[config.mk]
export PLATFORM = ihp-sg13g2
export DESIGN_NAME = multiply_seq
export DESIGN_NICKNAME = d
export VERILOG_FILES = /design/src/rtl/multiply_seq.sv
export SDC_FILE = /design/constraint.sdc
export NUM_CORES = 1
export LEC_CHECK = 0
export CAP_MARGIN = 20
export CORE_ASPECT_RATIO = 0.75
export CORE_MARGIN = 25
export CORE_UTILIZATION = 35
export CTS_CLUSTER_SIZE = 5
export DETAILED_ROUTE_END_ITERATION = 16
export DONT_BUFFER_PORTS = 1
export GPL_TIMING_DRIVEN = 0
export HOLD_SLACK_MARGIN = 0.03
export PLACE_DENSITY = 0.56
export SKIP_CTS_REPAIR_TIMING = 1
export SLEW_MARGIN = 20
export SYNTH_ARGS = -nofsm -noshare
export SYNTH_HDL_FRONTEND = slang
export SYNTH_SLANG_ARGS = --single-unit
[constraint.sdc]
create_clock -name clk -period 3.5 [get_ports clk]
set_input_delay 0.175 -clock clk [delete_from_list [all_inputs] [get_ports clk]]
set_output_delay 0.175 -clock clk [all_outputs]
set_load 0.005 [all_outputs]
[src/rtl/multiply_seq.sv]
// multiply_seq: multi-cycle shift-add multiplier, unsigned or two's-complement
// signed, with a start/busy/done handshake and a result held between operations.
module multiply_seq #(
    parameter int unsigned WIDTH = 32
) (
    input  logic                 clk,
    input  logic                 reset,
    input  logic                 start,
    input  logic                 signed_mode,
    input  logic [WIDTH-1:0]     a,
    input  logic [WIDTH-1:0]     b,
    output logic [2*WIDTH-1:0]   out,
    output logic                 busy,
    output logic                 done
);

    localparam int unsigned CW = $clog2(WIDTH + 1);
    localparam int unsigned PW = 2 * WIDTH;

    typedef enum logic [1:0] {
        IDLE = 2'd0,
        RUN  = 2'd1,
        DONE = 2'd2
    } state_t;

    state_t             state_q;
    logic [PW-1:0]      acc_q;
    logic [PW-1:0]      acc_d;
    logic [PW-1:0]      out_q;
    logic [WIDTH-1:0]   mcand_q;
    logic [WIDTH-1:0]   mag_a;
    logic [WIDTH-1:0]   mag_b;
    logic [WIDTH:0]     sum;
    logic [CW-1:0]      cnt_q;
    logic               sign_q;
    logic               busy_q;
    logic               done_q;

    // Operand magnitudes; -2^(W-1) maps to 2^(W-1) as an unsigned WIDTH-bit value.
    always_comb begin
        mag_a = a;
        mag_b = b;
        if (signed_mode && a[WIDTH-1]) begin
            mag_a = WIDTH'(-a);
        end
        if (signed_mode && b[WIDTH-1]) begin
            mag_b = WIDTH'(-b);
        end
    end

    // One shift-add step: the low half of acc holds the remaining multiplier bits.
    always_comb begin
        sum   = {1'b0, acc_q[PW-1:WIDTH]} + {1'b0, (acc_q[0] ? mcand_q : {WIDTH{1'b0}})};
        acc_d = {sum, acc_q[WIDTH-1:1]};
    end

    // Control FSM with datapath registers; reset has priority over start.
    always_ff @(posedge clk) begin
        if (reset) begin
            state_q <= IDLE;
            acc_q   <= '0;
            out_q   <= '0;
            mcand_q <= '0;
            cnt_q   <= '0;
            sign_q  <= 1'b0;
            busy_q  <= 1'b0;
            done_q  <= 1'b0;
        end else begin
            case (state_q)
                IDLE, DONE: begin
                    done_q <= 1'b0;
                    if (start) begin
                        sign_q  <= signed_mode & (a[WIDTH-1] ^ b[WIDTH-1]);
                        mcand_q <= mag_a;
                        acc_q   <= {{WIDTH{1'b0}}, mag_b};
                        cnt_q   <= '0;
                        busy_q  <= 1'b1;
                        state_q <= RUN;
                    end else begin
                        state_q <= IDLE;
                    end
                end
                RUN: begin
                    acc_q <= acc_d;
                    cnt_q <= cnt_q + CW'(1);
                    // Final iteration: the sign is applied to the just-computed accumulator.
                    if (cnt_q >= CW'(WIDTH - 1)) begin
                        out_q   <= sign_q ? PW'(-acc_d) : acc_d;
                        busy_q  <= 1'b0;
                        done_q  <= 1'b1;
                        state_q <= DONE;
                    end
                end
                default: begin
                    busy_q  <= 1'b0;
                    done_q  <= 1'b0;
                    state_q <= IDLE;
                end
            endcase
        end
    end

    assign out  = out_q;
    assign busy = busy_q;
    assign done = done_q;

endmodule
==> flow_summary.html, run 1 <==
<table>
<tr><th>Metric</th><th>Value</th></tr>
<tr><th colspan="2">Run status</th></tr>
<tr><td>Status</td><td>finished, violations left</td></tr>
<tr><td>Failing checks</td><td>fanout limit</td></tr>
<tr><th colspan="2">GRT</th></tr>
<tr><td>Vias in the first global route</td><td>approximately 13,000</td></tr>
<tr><td>Pin count of the biggest net entering global routing</td><td>17</td></tr>
<tr><td>Global-route usage over all layers</td><td>a little under 9%</td></tr>
<tr><td>Number of antenna violations at the first check in global routing</td><td>0</td></tr>
<tr><td>Global route overflow</td><td>0</td></tr>
<tr><td>Global-route wire length before repair</td><td>97,300 um</td></tr>
<tr><th colspan="2">Power and ir drop</th></tr>
<tr><td>IR Drop Worst-Case VDD</td><td>between 6 and 7 mV</td></tr>
<tr><td>Power density normalized to cell area</td><td>217 mW/mm2</td></tr>
<tr><td>Static Leak</td><td>about 2500 nW</td></tr>
<tr><th colspan="2">Placement</th></tr>
<tr><td>Worst setup timing slack at the placement stage</td><td>-1.17 ns</td></tr>
<tr><td>Routability Congestion</td><td>0.508</td></tr>
<tr><td>Placed Cells incl. Taps</td><td>around 2,100</td></tr>
<tr><td>HPWL reported at the end of detailed placement</td><td>~55,000 um</td></tr>
<tr><td>Buffers on Ports</td><td>0</td></tr>
<tr><th colspan="2">Finish</th></tr>
<tr><td>Cell Count, Final, Fillers Out</td><td>2,188</td></tr>
<tr><td>Number of inserted filler cells in the final layout</td><td>4,246</td></tr>
<tr><td>Final net count</td><td>2,247</td></tr>
<tr><td>Final core occ</td><td>42.7%</td></tr>
<tr><td>Antenna diode count</td><td>0</td></tr>
<tr><td>Fraction of layout instances using a drive strength above 1</td><td>6.54%</td></tr>
<tr><td>Area of the multi-input gates</td><td>0.0133 mm2</td></tr>
<tr><td>Area of all sequential standard cells</td><td>0.00838 mm2</td></tr>
<tr><td>Area growth from synthesis to final layout</td><td>19.8%</td></tr>
<tr><th colspan="2">Timing</th></tr>
<tr><td>Setup repair after global routing missed its margin</td><td>no</td></tr>
<tr><td>Final Slew Violations</td><td>0</td></tr>
<tr><td>Max-fanout violation count</td><td>1</td></tr>
<tr><td>Final setup violation count</td><td>0</td></tr>
<tr><td>TNS Setup</td><td>0 ns</td></tr>
<tr><td>Max Clock Freq</td><td>0.302 GHz</td></tr>
<tr><td>Fraction of the cycle the final worst path needs</td><td>between 90 and 100%</td></tr>
<tr><td>Slew Limit Headroom</td><td>85.4%</td></tr>
<tr><td>Final Hold Viols</td><td>0</td></tr>
<tr><td>Clock Skew</td><td>0.0146 ns</td></tr>
<tr><td>Pin slew with the least headroom to its limit</td><td>0.365 ns</td></tr>
<tr><td>Fin crit period</td><td>3.32 ns</td></tr>
<tr><td>Setup WS post-layout</td><td>between 0.15 and 0.2 ns</td></tr>
<tr><td>Worst hold margin</td><td>between 0.06 and 0.07 ns</td></tr>
<tr><th colspan="2">Route</th></tr>
<tr><td>Uppermost metal layer occupied by signal nets</td><td>Metal5</td></tr>
<tr><td>DRC</td><td>0</td></tr>
<tr><td>WL Metal2</td><td>32,600 um</td></tr>
<tr><td>DRC marker count from the first detailed-route iteration</td><td>778</td></tr>
<tr><td>Metal4 routed WL</td><td>1830 um</td></tr>
<tr><td>Residual antenna-violating net count after detailed routing</td><td>0</td></tr>
<tr><td>Per-cell via count in the routed design</td><td>6.01</td></tr>
<tr><td>Pre-antenna DRT Iters</td><td>5</td></tr>
<tr><td>Overall via count from detail_route</td><td>13,200</td></tr>
<tr><td>Average wire per standard cell</td><td>between 30 and 40 um</td></tr>
<tr><td>Overall routed net length</td><td>66,900 um</td></tr>
<tr><td>Metal3 WL post-DR</td><td>32,400 um</td></tr>
<tr><th colspan="2">Clock network</th></tr>
<tr><td>Count of clock tree sinks</td><td>171</td></tr>
<tr><td>TritonCTS clock tree</td><td>done</td></tr>
<tr><td>Clk Tree Root Cell</td><td>sg13g2_buf_16</td></tr>
<tr><td>Clock insertion delay at the later pin of the skew report</td><td>0.30 ns</td></tr>
<tr><td>Clock slew at reported path FFs</td><td>0.02 ns</td></tr>
<tr><td>Max H-tree Level</td><td>5</td></tr>
<tr><td>Number of buffers added by the clock tree synthesis step</td><td>between 40 and 50</td></tr>
<tr><td>Clock Tree Buf Depth</td><td>3</td></tr>
<tr><th colspan="2">Critical path</th></tr>
<tr><td>Delay of the slowest critical-path stage</td><td>0.21 ns</td></tr>
<tr><td>Capture instance of the worst register-to-register path</td><td>out[62]</td></tr>
<tr><td>Worst R2R Start</td><td>acc_q[0]</td></tr>
<tr><td>Arrival @ worst endpoint</td><td>3.49 ns</td></tr>
<tr><td>Worst setup slack for register-to-register paths</td><td>0.18 ns</td></tr>
<tr><td>Critical path data required time</td><td>3.68 ns</td></tr>
<tr><td>Critical Setup Path Class</td><td>reg -&gt; reg</td></tr>
<tr><td>Maximum fanout count along the critical path</td><td>8</td></tr>
<tr><td>Endpoint class of the critical path</td><td>register</td></tr>
<tr><td>Depth of the most critical reg-to-reg path</td><td>26</td></tr>
<tr><td>Slowest stage cell on the critical path</td><td>sg13g2_and4_1</td></tr>
<tr><td>Critical Path Start</td><td>acc_q[0]</td></tr>
<tr><td>Worst Setup EP</td><td>out[62]</td></tr>
<tr><td>Startpoint Class</td><td>register</td></tr>
<tr><td>Most common cell type on the critical path</td><td>sg13g2_buf_4</td></tr>
<tr><th colspan="2">Logic synthesis</th></tr>
<tr><td>Cell count after synthesis</td><td>1,830</td></tr>
<tr><td>Summed instance area of the synthesized netlist</td><td>0.0239 mm2</td></tr>
<tr><td>Synth cell count leaders</td><td>sg13g2_nor2_1 (231), sg13g2_nand2_1 (215), sg13g2_buf_1 (174), sg13g2_dfrbpq_1 (171), sg13g2_o21ai_1 (142)</td></tr>
<tr><td>Most frequently used cell type in the post-synthesis netlist</td><td>sg13g2_nor2_1</td></tr>
<tr><td>Unique cell type count in the Yosys netlist</td><td>35</td></tr>
<tr><td>Post-synthesis area per instance</td><td>13.1 um2</td></tr>
<tr><td>Seq/Total Area, Yosys</td><td>35.1%</td></tr>
<tr><td>Flip-flop and latch count after synthesis</td><td>~170</td></tr>
<tr><td>Cell taking the most area after synthesis</td><td>sg13g2_dfrbpq_1</td></tr>
<tr><td>Main area contributors after synthesis</td><td>sg13g2_dfrbpq_1 (35%), sg13g2_xnor2_1 (7.3%), sg13g2_nor2_1 (7.0%)</td></tr>
<tr><td>Yosys warnings</td><td>1</td></tr>
<tr><td>Area fraction of the dominant cell type after synthesis</td><td>35.1%</td></tr>
<tr><td>Primary FF master, synth</td><td>sg13g2_dfrbpq_1</td></tr>
<tr><th colspan="2">Die</th></tr>
<tr><td>Number of top-level design ports</td><td>134</td></tr>
<tr><td>Die area</td><td>just under 0.1 mm2</td></tr>
<tr><td>Row count</td><td>59</td></tr>
<tr><td>Number of well-tap cells placed</td><td>0</td></tr>
<tr><td>Die extent in x</td><td>352 um</td></tr>
<tr><td>Floorplan die height</td><td>276 um</td></tr>
<tr><td>Total core area</td><td>around 0.067 mm2</td></tr>
<tr><td>Initial Util</td><td>around 36%</td></tr>
<tr><th colspan="2">Run</th></tr>
<tr><td>Max-cap violations</td><td>0</td></tr>
<tr><th colspan="2">Worst hold path</th></tr>
<tr><td>Path type of the worst min-delay path</td><td>in -&gt; reg</td></tr>
</table>
registers in the layout, summed over array words and instances, names as in the netlist:
register,cells
state_q,2
done,1
sign_q,1
mcand_q,32
out,64
cnt_q,6
busy,1
acc_q,64
cells in the final DEF (no fill, tap or decap), drive strengths merged:
cell type	instances
tiehi	171
a21oi	137
a21o	19
and4	7
xnor2	120
o21ai	142
nor4	21
nand2b	27
inv	70
a22oi	63
and3	12
or2	34
nor2b	26
nand3	56
or3	13
mux2	4
nor2	234
nand4	25
xor2	53
nor3	86
dfrbpq	171
buf	393
nand2	215
dlygate4sd3	19
and2	40
or4	9
nand3b	8
a221oi	13
how the worst min path moves through the flow:
| stage | from | endpoint | slack, ns | cells after the start |
|---|---|---|---|---|
| floorplan | out[58] | out[58] | 0.27 | 2 |
| global placement | cnt_q[3] | cnt_q[3] | 0.30 | 2 |
| detailed placement | out[39] | out[39] | 0.31 | 2 |
| CTS | a[31] | mcand_q[31] | -0.03 | 2 |
| global route | b[2] | acc_q[2] | 0.03 | 3 |
| finish | b[10] | acc_q[10] | 0.06 | 3 |
stage by stage:
| step | total power, mW | area (um2) |
|---|---|---|
| 2_1_floorplan | 3.16 | 25100 |
| 3_3_place_gp | 3.30 | 25100 |
| 3_5_place_dp | 3.35 | 25900 |
| 4_1_cts | 6.21 | 28200 |
| 5_1_grt | 6.41 | 28600 |
| 6_report | 6.23 | 28600 |
power by group:
group,internal (mW),switching (mW)
Combinational,0.229,0.400
Clock,2.04,0.818
Sequential,2.73,0.0109
metal layers:
metal | track usage, % | up-vias
Metal2 | 20.1 | 6051
Metal3 | 16.0 | 360
Metal5 | 0 | -
Metal1 | - | 6734
Metal4 | 0 | 10
worst max-delay path, delay by kind of cell, from the launching register on:
family | cells | cell delay (ns)
buf+inv | 18 | 2.08
simple gates | 4 | 0.57
compound gates | 3 | 0.22
flops | 1 | 0.17
xor+xnor | 1 | 0.16
final cells by class:
| cell class | count | area share, % |
|---|---|---|
| multi-input combinational | 1364 | 46.3 |
| inverter | 59 | 1.13 |
| timing repair buffer | 128 | 4.16 |
| tie | 171 | 4.33 |
| buffer | 235 | 6.86 |
| clock buffer | 49 | 7.76 |
| clock inverter | 11 | 0.209 |
| sequential | 171 | 29.3 |
cells by family (layout without fill, tap and decap cells):
| family | after synthesis | after routing | synth area share [%] |
|---|---|---|---|
| AO/OA/AOI/OAI | 374 | 374 | 15.3 |
| XOR/XNOR | 173 | 173 | 10.5 |
| buffers and inverters | 294 | 482 | 9.47 |
| flip-flops | 171 | 171 | 35.1 |
| multiplexers | 4 | 4 | 0.304 |
| other | 1 | 171 | 0.0304 |
| AND/OR/NAND/NOR | 813 | 813 | 29.3 |
(Power assumes the default switching activity.)
==> inputs of run 2 (changes only) <==
--- a/config.mk
+++ b/config.mk
@@ -8,13 +8,13 @@
 export CAP_MARGIN = 20
 export CORE_ASPECT_RATIO = 0.75
 export CORE_MARGIN = 25
-export CORE_UTILIZATION = 35
+export CORE_UTILIZATION = 41
 export CTS_CLUSTER_SIZE = 5
 export DETAILED_ROUTE_END_ITERATION = 16
 export DONT_BUFFER_PORTS = 1
 export GPL_TIMING_DRIVEN = 0
 export HOLD_SLACK_MARGIN = 0.03
-export PLACE_DENSITY = 0.56
+export PLACE_DENSITY = 0.63
 export SKIP_CTS_REPAIR_TIMING = 1
 export SLEW_MARGIN = 20
 export SYNTH_ARGS = -nofsm -noshare
==> run 2 against run 1 <==
  * The flow still finishes with violations (fanout limit)
  * Wire length decreased by 1.3%
  * Combinational power decreased by 2%
  * Clock skew down 0.0083 ns
  * Total power down 0.14%
  * Non-clock buffer count is 10 lower
  * Critical path type unchanged
  * Highest routed layer unchanged
==> flow_summary.html, run 2 (synthesized netlist as in run 1, its figures left out) <==
<table>
<tr><th>Metric</th><th>Value</th></tr>
<tr><th colspan="2">Power and ir drop</th></tr>
<tr><td>Net Sw Frac</td><td>19.8%</td></tr>
<tr><td>Int Pwr</td><td>4.99 mW</td></tr>
<tr><td>Power, Total</td><td>6.22 mW</td></tr>
<tr><td>Power share of the clock group</td><td>46.0%</td></tr>
<tr><td>Share of total power in sequential cells</td><td>44.1%</td></tr>
<tr><td>Combinational power share</td><td>10.0%</td></tr>
<tr><td>Static Leak</td><td>1910 nW</td></tr>
<tr><td>Power density normalized to cell area</td><td>219 mW/mm2</td></tr>
<tr><td>Switching pwr</td><td>between 1 and 1.5 mW</td></tr>
<tr><td>IR Drop Worst-Case VDD</td><td>5.00 mV</td></tr>
<tr><th colspan="2">Finish</th></tr>
<tr><td>Area growth from synthesis to final layout</td><td>18.9%</td></tr>
<tr><td>Fraction of layout instances using a drive strength above 1</td><td>6.47%</td></tr>
<tr><td>Most common cell after layout, fill and taps aside</td><td>sg13g2_buf_1</td></tr>
<tr><td>Antenna diode count</td><td>0</td></tr>
<tr><td>Leading cell types in the layout, fill and taps excluded</td><td>sg13g2_buf_1 (279), sg13g2_nor2_1 (231), sg13g2_nand2_1 (215)</td></tr>
<tr><td>Final net count</td><td>2,237</td></tr>
<tr><td>Cell Count, Final, Fillers Out</td><td>2,178</td></tr>
<tr><th colspan="2">Timing</th></tr>
<tr><td>Max Clock Freq</td><td>0.300 GHz</td></tr>
<tr><td>Fraction of the cycle the final worst path needs</td><td>between 90% and 100%</td></tr>
<tr><td>Setup WS post-layout</td><td>0.171 ns</td></tr>
<tr><td>Clock Skew</td><td>0.00637 ns</td></tr>
<tr><td>Max-fanout violation count</td><td>1</td></tr>
<tr><td>Pin slew with the least headroom to its limit</td><td>0.429 ns</td></tr>
<tr><td>Final Hold Viols</td><td>0</td></tr>
<tr><td>Setup repair after global routing missed its margin</td><td>no</td></tr>
<tr><td>Fin crit period</td><td>3.33 ns</td></tr>
<tr><td>Final Slew Violations</td><td>0</td></tr>
<tr><td>TNS Setup</td><td>0 ns</td></tr>
<tr><td>Final setup violation count</td><td>0</td></tr>
<tr><td>Slew Limit Headroom</td><td>82.9%</td></tr>
<tr><th colspan="2">Run</th></tr>
<tr><td>Max-cap violations</td><td>0</td></tr>
<tr><th colspan="2">Worst hold path</th></tr>
<tr><td>Start point of the worst hold path</td><td>b[5]</td></tr>
<tr><td>Hold-critical path endpoint</td><td>acc_q[5]</td></tr>
<tr><td>Cells on Worst Hold Path</td><td>3</td></tr>
<tr><td>Path type of the worst min-delay path</td><td>in -&gt; reg</td></tr>
<tr><th colspan="2">Critical path</th></tr>
<tr><td>Capture instance of the worst register-to-register path</td><td>out[56]</td></tr>
<tr><td>Worst setup slack for register-to-register paths</td><td>approximately 0.17 ns</td></tr>
<tr><td>Slowest stage cell on the critical path</td><td>sg13g2_dfrbpq_1</td></tr>
<tr><td>Endpoint class of the critical path</td><td>register</td></tr>
<tr><td>Depth of the most critical reg-to-reg path</td><td>29</td></tr>
<tr><td>Most common cell type on the critical path</td><td>sg13g2_buf_4</td></tr>
<tr><td>Arrival @ worst endpoint</td><td>3.48 ns</td></tr>
<tr><td>Critical Setup Path Class</td><td>reg -&gt; reg</td></tr>
<tr><td>Worst R2R Start</td><td>acc_q[0]</td></tr>
<tr><td>Maximum fanout count along the critical path</td><td>8</td></tr>
<tr><td>Delay of the slowest critical-path stage</td><td>0.17 ns</td></tr>
<tr><td>Startpoint Class</td><td>register</td></tr>
<tr><td>Critical path data required time</td><td>3.65 ns</td></tr>
<tr><th colspan="2">GRT</th></tr>
<tr><td>Global-route wire length before repair</td><td>95,400 um</td></tr>
<tr><td>Pin count of the biggest net entering global routing</td><td>17</td></tr>
<tr><td>Number of antenna violations at the first check in global routing</td><td>0</td></tr>
<tr><td>Vias in the first global route</td><td>12,900</td></tr>
<tr><td>Global route overflow</td><td>0</td></tr>
<tr><td>Global-route usage over all layers</td><td>9.91%</td></tr>
<tr><th colspan="2">Run status</th></tr>
<tr><td>Failing checks</td><td>fanout limit</td></tr>
<tr><td>Status</td><td>finished, violations left</td></tr>
<tr><th colspan="2">Die</th></tr>
<tr><td>Number of top-level design ports</td><td>134</td></tr>
<tr><td>Die extent in x</td><td>329 um</td></tr>
<tr><td>Floorplan die height</td><td>259 um</td></tr>
<tr><td>Row count</td><td>54</td></tr>
<tr><td>Number of well-tap cells placed</td><td>0</td></tr>
<tr><td>Initial Util</td><td>42.1%</td></tr>
<tr><td>Die area</td><td>0.0852 mm2</td></tr>
<tr><td>Total core area</td><td>~0.057 mm2</td></tr>
<tr><th colspan="2">Clock network</th></tr>
<tr><td>Clock Tree Buf Depth</td><td>3</td></tr>
<tr><td>Clk Tree Root Cell</td><td>sg13g2_buf_16</td></tr>
<tr><td>Count of clock tree sinks</td><td>171</td></tr>
<tr><td>TritonCTS clock tree</td><td>done</td></tr>
<tr><td>Number of buffers added by the clock tree synthesis step</td><td>49</td></tr>
<tr><td>Clock slew at reported path FFs</td><td>0.02 ns</td></tr>
<tr><td>Max H-tree Level</td><td>5</td></tr>
<tr><td>Clock insertion delay at the later pin of the skew report</td><td>0.29 ns</td></tr>
<tr><th colspan="2">Placement</th></tr>
<tr><td>Buffers on Ports</td><td>0</td></tr>
<tr><td>Worst setup timing slack at the placement stage</td><td>-1.12 ns</td></tr>
<tr><td>Placed Cells incl. Taps</td><td>2,104</td></tr>
<tr><td>HPWL reported at the end of detailed placement</td><td>53,600 um</td></tr>
<tr><td>Routability Congestion</td><td>0.497</td></tr>
<tr><th colspan="2">Route</th></tr>
<tr><td>DRC marker count from the first detailed-route iteration</td><td>760</td></tr>
<tr><td>DRC</td><td>0</td></tr>
<tr><td>Overall routed net length</td><td>66,000 um</td></tr>
<tr><td>Overall via count from detail_route</td><td>13,200</td></tr>
<tr><td>Per-cell via count in the routed design</td><td>6.08</td></tr>
<tr><td>Pre-antenna DRT Iters</td><td>5</td></tr>
<tr><td>Average wire per standard cell</td><td>about 30 um</td></tr>
<tr><td>Residual antenna-violating net count after detailed routing</td><td>0</td></tr>
</table>
run 2: cell type report:
| cell class | count | area, um2 |
|---|---|---|
| timing repair buffer | 118 | 982 |
| sequential | 171 | 8380 |
| clock buffer | 49 | 2220 |
| fill | 3406 | 28300 |
| multi-input combinational | 1364 | 13200 |
| buffer | 235 | 1960 |
| clock inverter | 11 | 59.9 |
| tie | 171 | 1240 |
| inverter | 59 | 323 |
run 2: power groups by stage:
stage / Sequential (mW) / Combinational [mW] / Clock [mW]
2_1_floorplan: 2.76 / 0.409 / 0
3_3_place_gp: 2.76 / 0.538 / 0
3_5_place_dp: 2.76 / 0.590 / 0
4_1_cts: 2.74 / 0.593 / 2.86
5_1_grt: 2.74 / 0.681 / 2.95
6_report: 2.74 / 0.619 / 2.86
run 2: through the flow:
| stage | utilization, % | hold WS (ns) | instance area, um2 |
|---|---|---|---|
| floorplan | - | 0.274 | 25100 |
| global placement | 44.3 | 0.299 | 25100 |
| detailed placement | 45.6 | 0.313 | 25900 |
| CTS | 49.6 | -0.0110 | 28200 |
| global route | 50.1 | 0.0303 | 28400 |
| finish | 50.1 | 0.0567 | 28400 |
run 2: worst max-delay path, delay by kind of cell, from the launching register on:
family / cells / cell delay [ns]
compound gates: 4 / 0.32
xor+xnor: 2 / 0.29
buf+inv: 22 / 2.31
flops: 1 / 0.17
simple gates: 1 / 0.09
run 2: routing by layer:
layer | routed length, um | global-route usage, % | vias to the layer above
Metal4 | 2510 | 0.0405 | 13
Metal2 | 31800 | 22.7 | 6099
Metal5 | 111 | 0 | -
Metal3 | 31600 | 17.4 | 416
Metal1 | - | - | 6707
run 2: worst max-delay path by stage:
stage	startpoint	end	slack, ns
floorplan	acc_q[1]	out[63]	0.91
global placement	acc_q[1]	out[58]	0.40
detailed placement	acc_q[0]	out[63]	-1.12
CTS	acc_q[0]	out[60]	-1.15
global route	acc_q[0]	out[56]	0.008
finish	acc_q[0]	out[56]	0.17
